## src/rtl/query_port_arbiter_if.sv

```systemverilog
// rtl/query_port_arbiter_if.sv - requester, RAM query and response signals of the query port arbiter
interface query_port_arbiter_if #(
  parameter int NUM_REQ        = 4,
  parameter int READ_NUM_WIDTH = 6
);
  logic [NUM_REQ-1:0]          req_valid;
  logic [6*NUM_REQ-1:0]        req_status;
  logic [7*NUM_REQ-1:0]        req_position;
  logic [READ_NUM_WIDTH*NUM_REQ-1:0] req_read_num;
  logic [NUM_REQ-1:0]          req_ready;
  logic [5:0]                  status_query;
  logic [6:0]                  query_position;
  logic [READ_NUM_WIDTH-1:0]   query_read_num;
  logic [7:0]                  new_read_query;
  logic [NUM_REQ-1:0]          rsp_valid;
  logic [7:0]                  rsp_data;
  logic [6:0]                  rsp_position;
  logic [READ_NUM_WIDTH-1:0]   rsp_read_num;
  logic [1:0]                  inflight;

  modport master (
    output req_valid, req_status, req_position, req_read_num, new_read_query,
    input  req_ready, status_query, query_position, query_read_num,
           rsp_valid, rsp_data, rsp_position, rsp_read_num, inflight
  );

  modport slave (
    input  req_valid, req_status, req_position, req_read_num, new_read_query,
    output req_ready, status_query, query_position, query_read_num,
           rsp_valid, rsp_data, rsp_position, rsp_read_num, inflight
  );
endinterface

```

## src/rtl/query_port_arbiter.sv

```systemverilog
// rtl/query_port_arbiter.sv - round-robin sharing of the RAM read-query port with tagged response routing
module query_port_arbiter #(
  parameter int NUM_REQ        = 4,
  parameter int READ_NUM_WIDTH = 6,
  parameter int LATENCY        = 3
) (
  input logic clk,
  input logic reset,
  input logic stall,
  query_port_arbiter_if.slave bus
);
  localparam int IDW = (NUM_REQ > 1) ? $clog2(NUM_REQ) : 1;
  localparam logic [5:0] BUBBLE = 6'b110000;

  logic [NUM_REQ-1:0]        eligible;
  logic                      win_found;
  logic [IDW-1:0]            win_idx;
  logic [IDW-1:0]            cand;
  logic                      grant;
  logic [IDW-1:0]            rr_q, rr_d;

  logic                      v_q   [LATENCY];
  logic [IDW-1:0]            id_q  [LATENCY];
  logic [6:0]                pos_q [LATENCY];
  logic [READ_NUM_WIDTH-1:0] rn_q  [LATENCY];

  logic                      rsp_fire;
  logic [1:0]                inflight_cnt;

  always_comb begin
    eligible  = '0;
    win_found = 1'b0;
    win_idx   = '0;
    cand      = '0;
    for (int i = 0; i < NUM_REQ; i++) begin
      eligible[i] = bus.req_valid[i] && (bus.req_status[6*i +: 6] != BUBBLE);
    end
    // Search starts just after the last winner, so the last winner has lowest priority.
    for (int k = 1; k <= NUM_REQ; k++) begin
      cand = IDW'((int'(rr_q) + k) % NUM_REQ);
      if (!win_found && eligible[cand]) begin
        win_found = 1'b1;
        win_idx   = cand;
      end
    end
  end

  assign grant = win_found && !stall && !reset;
  assign rr_d  = grant ? win_idx : rr_q;

  assign bus.req_ready      = grant ? (NUM_REQ'(1) << win_idx) : '0;
  assign bus.status_query   = grant ? bus.req_status[6*win_idx +: 6] : BUBBLE;
  assign bus.query_position = grant ? bus.req_position[7*win_idx +: 7] : 7'd0;
  assign bus.query_read_num = grant ? bus.req_read_num[READ_NUM_WIDTH*win_idx +: READ_NUM_WIDTH]
                                    : '0;

  // Shadow pipeline mirrors the RAM's extraction stages, including its stall behaviour.
  always_ff @(posedge clk) begin
    if (reset) begin
      rr_q <= IDW'(NUM_REQ - 1);
      for (int s = 0; s < LATENCY; s++) begin
        v_q[s]   <= 1'b0;
        id_q[s]  <= '0;
        pos_q[s] <= '0;
        rn_q[s]  <= '0;
      end
    end else if (!stall) begin
      rr_q     <= rr_d;
      v_q[0]   <= grant;
      id_q[0]  <= win_idx;
      pos_q[0] <= bus.query_position;
      rn_q[0]  <= bus.query_read_num;
      for (int s = 1; s < LATENCY; s++) begin
        v_q[s]   <= v_q[s-1];
        id_q[s]  <= id_q[s-1];
        pos_q[s] <= pos_q[s-1];
        rn_q[s]  <= rn_q[s-1];
      end
    end
  end

  assign rsp_fire = v_q[LATENCY-1] && !stall && !reset;

  assign bus.rsp_valid    = rsp_fire ? (NUM_REQ'(1) << id_q[LATENCY-1]) : '0;
  assign bus.rsp_data     = rsp_fire ? bus.new_read_query : 8'hFF;
  assign bus.rsp_position = rsp_fire ? pos_q[LATENCY-1] : 7'd0;
  assign bus.rsp_read_num = rsp_fire ? rn_q[LATENCY-1] : '0;

  always_comb begin
    inflight_cnt = '0;
    for (int s = 0; s < LATENCY; s++) begin
      inflight_cnt = inflight_cnt + 2'(v_q[s]);
    end
  end

  assign bus.inflight = inflight_cnt;
endmodule

```

## src/flat_wrapper.sv

```systemverilog
// flat-port wrapper written by rule: the top's interface ports become plain ports
module query_port_arbiter_flat 
#(
  parameter int NUM_REQ        = 4,
  parameter int READ_NUM_WIDTH = 6,
  parameter int LATENCY        = 3
)
  (clk, reset, stall, bus_req_valid, bus_req_status, bus_req_position, bus_req_read_num, bus_new_read_query, bus_req_ready, bus_status_query, bus_query_position, bus_query_read_num, bus_rsp_valid, bus_rsp_data, bus_rsp_position, bus_rsp_read_num, bus_inflight);
  query_port_arbiter_if #(.NUM_REQ(NUM_REQ), .READ_NUM_WIDTH(READ_NUM_WIDTH)) bus_i ();
  input logic clk;
  input logic reset;
  input logic stall;
  input wire logic [$bits(bus_i.req_valid)-1:0] bus_req_valid;
  input wire logic [$bits(bus_i.req_status)-1:0] bus_req_status;
  input wire logic [$bits(bus_i.req_position)-1:0] bus_req_position;
  input wire logic [$bits(bus_i.req_read_num)-1:0] bus_req_read_num;
  input wire logic [$bits(bus_i.new_read_query)-1:0] bus_new_read_query;
  output wire logic [$bits(bus_i.req_ready)-1:0] bus_req_ready;
  output wire logic [$bits(bus_i.status_query)-1:0] bus_status_query;
  output wire logic [$bits(bus_i.query_position)-1:0] bus_query_position;
  output wire logic [$bits(bus_i.query_read_num)-1:0] bus_query_read_num;
  output wire logic [$bits(bus_i.rsp_valid)-1:0] bus_rsp_valid;
  output wire logic [$bits(bus_i.rsp_data)-1:0] bus_rsp_data;
  output wire logic [$bits(bus_i.rsp_position)-1:0] bus_rsp_position;
  output wire logic [$bits(bus_i.rsp_read_num)-1:0] bus_rsp_read_num;
  output wire logic [$bits(bus_i.inflight)-1:0] bus_inflight;
  assign bus_i.req_valid = bus_req_valid;
  assign bus_i.req_status = bus_req_status;
  assign bus_i.req_position = bus_req_position;
  assign bus_i.req_read_num = bus_req_read_num;
  assign bus_i.new_read_query = bus_new_read_query;
  assign bus_req_ready = bus_i.req_ready;
  assign bus_status_query = bus_i.status_query;
  assign bus_query_position = bus_i.query_position;
  assign bus_query_read_num = bus_i.query_read_num;
  assign bus_rsp_valid = bus_i.rsp_valid;
  assign bus_rsp_data = bus_i.rsp_data;
  assign bus_rsp_position = bus_i.rsp_position;
  assign bus_rsp_read_num = bus_i.rsp_read_num;
  assign bus_inflight = bus_i.inflight;
  query_port_arbiter #(.NUM_REQ(NUM_REQ), .READ_NUM_WIDTH(READ_NUM_WIDTH), .LATENCY(LATENCY)) u_core (.clk(clk), .reset(reset), .stall(stall), .bus(bus_i));
endmodule
```

## config.mk

```make
export PLATFORM = ihp-sg13g2
export DESIGN_NAME = query_port_arbiter_flat
export DESIGN_NICKNAME = d
export VERILOG_FILES = /design/src/rtl/query_port_arbiter_if.sv /design/src/rtl/query_port_arbiter.sv /design/src/flat_wrapper.sv
export SDC_FILE = /design/constraint.sdc
export NUM_CORES = 1
export LEC_CHECK = 0
export BUFFER_PORTS_ARGS = -buffer_cell sg13g2_buf_1
export CORE_UTILIZATION = 50
export CTS_CLUSTER_DIAMETER = 60
export DETAILED_ROUTE_END_ITERATION = 6
export GPL_TIMING_DRIVEN = 0
export PLACE_DENSITY = 0.87
export SLEW_MARGIN = 20
export SYNTH_ARGS = -nofsm -noshare
export SYNTH_HDL_FRONTEND = slang
export SYNTH_SLANG_ARGS = --single-unit
```

## constraint.sdc

```tcl
create_clock -name clk -period 2.25 [get_ports clk]
set_clock_uncertainty 0.15 [all_clocks]
set_input_delay 0.45 -clock clk [delete_from_list [all_inputs] [get_ports clk]]
set_output_delay 0.45 -clock clk [all_outputs]
set_load 0.01 [all_outputs]
```

# Yosys cells after proc, flatten, opt, wreduce, memory -nomap -nowiden
# Memories as Yosys holds them, arrays and structs flattened.
# Cells that the tools add are included.
dict set report op_classes {
  n_bitwise 13
  n_eq_ne 4
  mux 41
  n_addsub 6
  n_div 0
  n_mul 2
  magnitude_cmp 4
  reduce_logical 17
  shifts 5
}
# cell n
set op_table {}
lappend op_table {{$shiftx A24 B6 Y6} 2}
lappend op_table {{$mux W6} 6}
lappend op_table {{$mux W7} 5}
lappend op_table {{$shiftx A28 B6 Y7} 1}
lappend op_table {{$ne A6 B6 Y1 const B} 4}
lappend op_table {{$mux W1} 16}
lappend op_table {{$mux W2} 7}
lappend op_table {{$lt A2 B3 Y1 const B} 4}
lappend op_table {{$or A1 B1 Y1} 12}
lappend op_table {{$logic_and A1 B1 Y1} 11}
lappend op_table {{$bmux W1 S2} 4}
lappend op_table {{$mux W4} 2}
lappend op_table {{$mux W8} 1}
lappend op_table {{$shl A1 B2 Y4 const A} 2}
lappend op_table {{$logic_not A1 Y1} 5}
lappend op_table {{$mul A3 B2 Y5 const A} 1}
lappend op_table {{$add A2 B1 Y2 const B} 2}
lappend op_table {{$add A2 B2 Y2 const B} 2}
lappend op_table {{$mul A2 B2 Y4 const A} 1}
lappend op_table {{$add A1 B1 Y2} 1}
lappend op_table {{$add A2 B1 Y2} 1}
lappend op_table {{$reduce_and A2 Y1} 1}
lappend op_table {{$not A1 Y1} 1}
dict set report word_totals {
  word_cells 97
  romBits 0
  ram_bits 48
  latch_bits 0
  register_bits 2
  n_memories 4
  out_inout_bits 50
}
# name words width read_ports rd_clocked_by_memory_dff wr line
set mem_list {}
lappend mem_list {u_core.pos_q 3 7 3 0 3 query_port_arbiter.sv:24} ;# logic [6:0] pos_q [LATENCY];
lappend mem_list {u_core.rn_q 3 6 3 0 3 query_port_arbiter.sv:25} ;# logic [READ_NUM_WIDTH-1:0] rn_q [LATENCY];
lappend mem_list {u_core.id_q 3 2 3 0 3 query_port_arbiter.sv:23} ;# logic [IDW-1:0] id_q [LATENCY];
lappend mem_list {u_core.v_q 3 1 3 0 3 query_port_arbiter.sv:22} ;# logic v_q [LATENCY];

# Logic depth before layout (Yosys ltp)
dict set report logic_depth {
  ltp_word 18
  depth_mapped 9
}

# Worst setup path after synthesis
# OpenSTA, ideal clock, no wires.
dict set report synth_path {
  kind {input to output}
  startpoint {in bus_req_status[3]}
  endpoint {out bus_query_position[0]}
  cell_stages 9
  setup_slack_ns 0.054
  path_buffers 2
  required_ns 1.650
  arrival_ns 1.596
  path_cell_list {or4_1 -> o21ai_1 -> o21ai_1 -> a221oi_1 -> buf_4 -> buf_8 -> mux2_1 -> a22oi_1 -> inv_1}
}
dict set report synth_between {
  elab_chain_cells 17
  elab_cells_between_ends 29
}
# element line
set synth_lines {}
lappend synth_lines {{start, declared} flat_wrapper.sv:14} ;# input wire logic [$bits(bus_i.req_status)-1:0] bus_req_status;
lappend synth_lines {{$ne A6 B6 Y1 (*)} query_port_arbiter.sv:36} ;# eligible[i] = bus.req_valid[i] && (bus.req_status[6*i +: 6] != BUBBLE);
lappend synth_lines {{$logic_and A1 B1 Y1 (*)} query_port_arbiter.sv:36}
lappend synth_lines {{$bmux W1 S2} query_port_arbiter.sv:41} ;# if (!win_found && eligible[cand]) begin
lappend synth_lines {{$mux W1 (implied by the code)} query_port_arbiter.sv:41}
lappend synth_lines {{$mux W1} query_port_arbiter.sv:41}
lappend synth_lines {{$logic_not A1 Y1} query_port_arbiter.sv:41}
lappend synth_lines {{$logic_and A1 B1 Y1} query_port_arbiter.sv:41}
lappend synth_lines {{$mux W1} query_port_arbiter.sv:41}
lappend synth_lines {{$logic_not A1 Y1} query_port_arbiter.sv:41}
lappend synth_lines {{$logic_and A1 B1 Y1} query_port_arbiter.sv:41}
lappend synth_lines {{$mux W1} query_port_arbiter.sv:41}
lappend synth_lines {{$logic_not A1 Y1} query_port_arbiter.sv:41}
lappend synth_lines {{$logic_and A1 B1 Y1} query_port_arbiter.sv:41}
lappend synth_lines {{$mux W2 or $mux W1 (tied branches)} query_port_arbiter.sv:41}
lappend synth_lines {{$mul A3 B2 Y5 or $logic_and A1 B1 Y1 (tied branches)} {query_port_arbiter.sv:53, query_port_arbiter.sv:48}}
lappend synth_lines {{$shiftx A28 B6 Y7 or $logic_and A1 B1 Y1 (tied branches)} {query_port_arbiter.sv:53, query_port_arbiter.sv:48}}
lappend synth_lines {{$mux W7 (*)} query_port_arbiter.sv:53} ;# assign bus.query_position = grant ? bus.req_position[7*win_idx +: 7] : 7'd0;
lappend synth_lines {{end, declared} flat_wrapper.sv:20} ;# output wire logic [$bits(bus_i.query_position)-1:0] bus_query_position;
# Every way passes the cells marked *; elsewhere a longest branch is shown, timed or not. The select of a mux whose other input is x is not followed.

# Worst setup path after layout
dict set report layout_path {
  startpoint {in bus_req_status[0]}
  endpoint {out bus_query_position[6]}
}
# Same word-level chain as after synthesis.

==> impl_summary.log <==
[metrics] run status: complete, but fails checks
[metrics] failing checks: setup timing
[metrics] number of antenna cells inserted: 0
[metrics] via count normalized by instance count: ~5.8
[metrics] I/O Pins: roughly 140
[metrics] iteration count of the initial detailed-routing pass: 5
[metrics] site row count: 27
[metrics] overall die area: between 0.015 and 0.02 mm^2
[metrics] fraction of final layout cells sized beyond drive strength 1: 13.9%
[metrics] Worst R2R Setup Slack: -0.10 ns
[metrics] sum of net half-perimeters after detailed placement: approximately 12000 um
[metrics] Worst VDD drop: 3.19 mV
[metrics] worst setup timing slack at the placement stage: -0.818 ns
[metrics] Hold Buf Count CTS: 0
[metrics] initial antenna violation count: 0
[metrics] clock-pin transition on the worst setup and hold timing paths: ~0.04 ns
[metrics] Core Box Area: around 0.011 mm^2
[metrics] GRT Overall Usage: a little under an eighth
[metrics] number of buffers created by CTS: 9
[metrics] most used cells in the layout excluding fill and tap cells: buf_1 (186), dfrbpq_1 (50), tiehi (50), nand2b_1 (47)
[metrics] total congestion overflow: 0
[metrics] pins over their fanout limit: 0
[metrics] commonest non-fill, non-tap cell in the layout: buf_1
[metrics] largest net degree at the start of global routing: 9
[metrics] Seq/Total Area, Yosys: about 43%
[metrics] CTS Sinks: 50
[metrics] number of setup violations in the final report: 25
[metrics] H-tree Lvls: 3
[metrics] flop and latch count out of synthesis: 50
[metrics] endpoint of the most critical register-to-register path: u_core.pos_q[0][4]
[metrics] actual transition at the worst max-transition pin: approximately 0.26 ns
[metrics] total power density per cell area: between 200 and 300 mW/mm^2
[metrics] area occupied by multi-input gates: between 0.002 and 0.003 mm^2
[metrics] count of cell types in the netlist: 32
[metrics] Die X: ~140 um
[metrics] share of the cycle needed by the critical path after routing: 121%
[metrics] max_slew headroom: between 80% and 90%
[metrics] Worst Setup Slack, final: -0.474 ns
[metrics] total of warnings raised by yosys: 1
[metrics] post-route standard cell area excluding fillers: roughly 0.0084 mm^2
[metrics] setup repair after global routing missed its margin: true
[metrics] clock tree buffer depth: 2
[metrics] later-pin clock latency in the skew report: roughly 0.23 ns
[metrics] post-layout power: 2.22 mW
[metrics] Layout Nets: between 700 and 800
[metrics] launching point of the worst reg2reg path: u_core.rr_q[1]
[metrics] Pins Over Slew Limit: 0
[metrics] clock root buffer master: buf_4
[metrics] wire length of the first global-routing pass: between 20000 and 30000 um
[metrics] data arrival time of the critical path: 2.12 ns
[metrics] final core utilization: 77.9%
[metrics] area occupied by registers: 0.00245 mm^2
[metrics] max cap viols: 0
[metrics] drc violations: 0
[metrics] post-synthesis instance area: 0.00566 mm^2
[metrics] Leak Pwr: between 200 and 250 nW
[metrics] Initial DRC Count: 448
[metrics] sink of the worst hold path: u_core.rn_q[0][9]
[metrics] GPL Wtd Cong: between 0.6 and 0.7
[metrics] effective utilization at floorplan: 52.2%
[metrics] CTS tree: built
[metrics] average cell area after synthesis: between 15 and 20 um^2
[metrics] minimum clock period: ~2.7 ns
[metrics] cell count of the worst reg-to-reg path: 20
[metrics] worst hold path depth: 2
[metrics] IO Port Bufs: ~140
[metrics] type of the worst setup path: input port to primary output
[metrics] via count of the first global-routing pass: roughly 3800
[metrics] number of endpoints with negative hold slack in the final report: 0
[metrics] Routed WL: 18000 um
[metrics] Die Span Y: roughly 140 um
[metrics] main flop type after synthesis: dfrbpq_1
[metrics] Post-DRT Antenna Nets: 0
[metrics] critical path fanouts, max: 8
[metrics] hold wc startpoint: u_core.rn_q[0][9]
[metrics] area growth from synthesis to layout: 49.1%
[metrics] critical path required time: about 1.7 ns
[metrics] total via count after detailed routing: roughly 3800
[metrics] placed cell areas: 0.00717 mm^2
[metrics] type of element launching the critical path: input port
[metrics] cell count after synthesis: between 300 and 400
[metrics] Well Taps: 0
[metrics] Routed WL per cell: about 28 um
[metrics] Setup crit end kind: primary output
[metrics] number of fillers in the final layout: between 400 and 500
[metrics] Post-Route Setup TNS: -9.53 ns
[metrics] min-delay worst type: register to register
[metrics] upper clock frequency limit: about 370 MHz
-- kinds of logic after synthesis --
family,Yosys count,synth area share [%]
buf+inv,55,8.63
compound gates,82,14.4
xor+xnor,2,0.513
flops,50,43.3
mux,32,12.4
simple gates,134,20.6
other cells,1,0.128
-- cell type report --
| class | instances | share of cell area, % |
|---|---|---|
| Buffer | 22 | 4.18 |
| Clock buffer | 9 | 1.55 |
| Clock inverter | 6 | 0.387 |
| Inverter | 33 | 2.20 |
| Multi-Input combinational cell | 250 | 32.7 |
| Sequential cell | 50 | 29.1 |
| Tie cell | 50 | 4.30 |
| Timing Repair Buffer | 228 | 25.6 |
-- worst max-delay path, cell delays in order --
cell	delay, ns
buf_16	0.06
or4_1	0.24
o21ai_1	0.20
o21ai_1	0.11
a221oi_1	0.18
buf_4	0.16
buf_16	0.08
buf_16	0.07
buf_16	0.07
mux2_1	0.16
a22oi_1	0.13
buf_1	0.10
inv_1	0.03
buf_2	0.08
-- flip-flops by register name, indices dropped and copies added, names as in the netlist --
| name | flops |
|---|---|
| u_core.v_q | 3 |
| u_core.pos_q | 21 |
| u_core.rn_q | 18 |
| u_core.id_q | 6 |
| u_core.rr_q | 2 |
-- where the power goes --
| part | total (mW) | switching, mW | internal [mW] |
|---|---|---|---|
| combinational | 0.575 | 0.243 | 0.331 |
| sequential | 1.29 | 0.0248 | 1.27 |
| clock | 0.357 | 0.201 | 0.156 |
| total | 2.22 | 0.469 | 1.75 |
-- per-layer routing --
layer   wire [um]  track usage [%]  vias to the layer above  part of all wire (%)
Metal1          -                -                     1775                     -
Metal2       9270             31.8                     1757                    51
Metal3       7010             15.7                      242                    39
Metal4       1720             1.98                        4                   9.6
Metal5          4                0                        -                 0.022
-- metrics by stage --
stage	hold WS [ns]	std cells
after floorplan	0.124	405
after detailed placement	0.138	564
final	0.150	648
after global placement	0.132	544
after CTS	0.151	661
after global routing	0.164	648
-- how the worst max path moves through the flow --
stage | startpoint | endpoint | slack [ns] | cells past startpoint
finish | bus_req_status[0] | bus_query_position[6] | -0.47 | 14
global route | bus_req_status[0] | bus_query_read_num[2] | -0.55 | 14
CTS | bus_req_status[1] | bus_query_position[6] | -0.27 | 13
detailed placement | bus_req_status[3] | bus_status_query[2] | -0.82 | 12
global placement | bus_req_status[3] | bus_query_position[6] | -0.24 | 11
floorplan | bus_req_status[3] | bus_query_position[0] | 0.05 | 9
-- repair_timing --
action / CTS / global route
gates resized for setup: 62 / 35
endpoints found under the hold margin: 0 / 0
setup buffers: 87 / 61
pin swaps: 21 / 28
setup endpoints to repair: 34 / 32
-- cell usage after synthesis, types with 2 or more instances --
cell	instances	area share, %
mux4_1	6	4.0
or4_1	2	0.51
nor4_1	2	0.39
o21ai_1	19	3.0
nand2b_1	47	7.5
a221oi_1	4	1.0
buf_8	4	1.7
nor2_1	11	1.4
or2_1	2	0.32
nand2_1	37	4.7
and2_1	21	3.4
dfrbpq_1	50	43
a21oi_2	3	0.77
a21oi_1	40	6.4
buf_16	2	1.6
mux2_1	26	8.3
inv_1	33	3.2
nor3_1	4	0.64
buf_1	15	1.9
nor2b_1	2	0.32
a22oi_1	14	2.7
xnor2_1	2	0.51
Note: power is estimated with default switching activity, not from simulation.
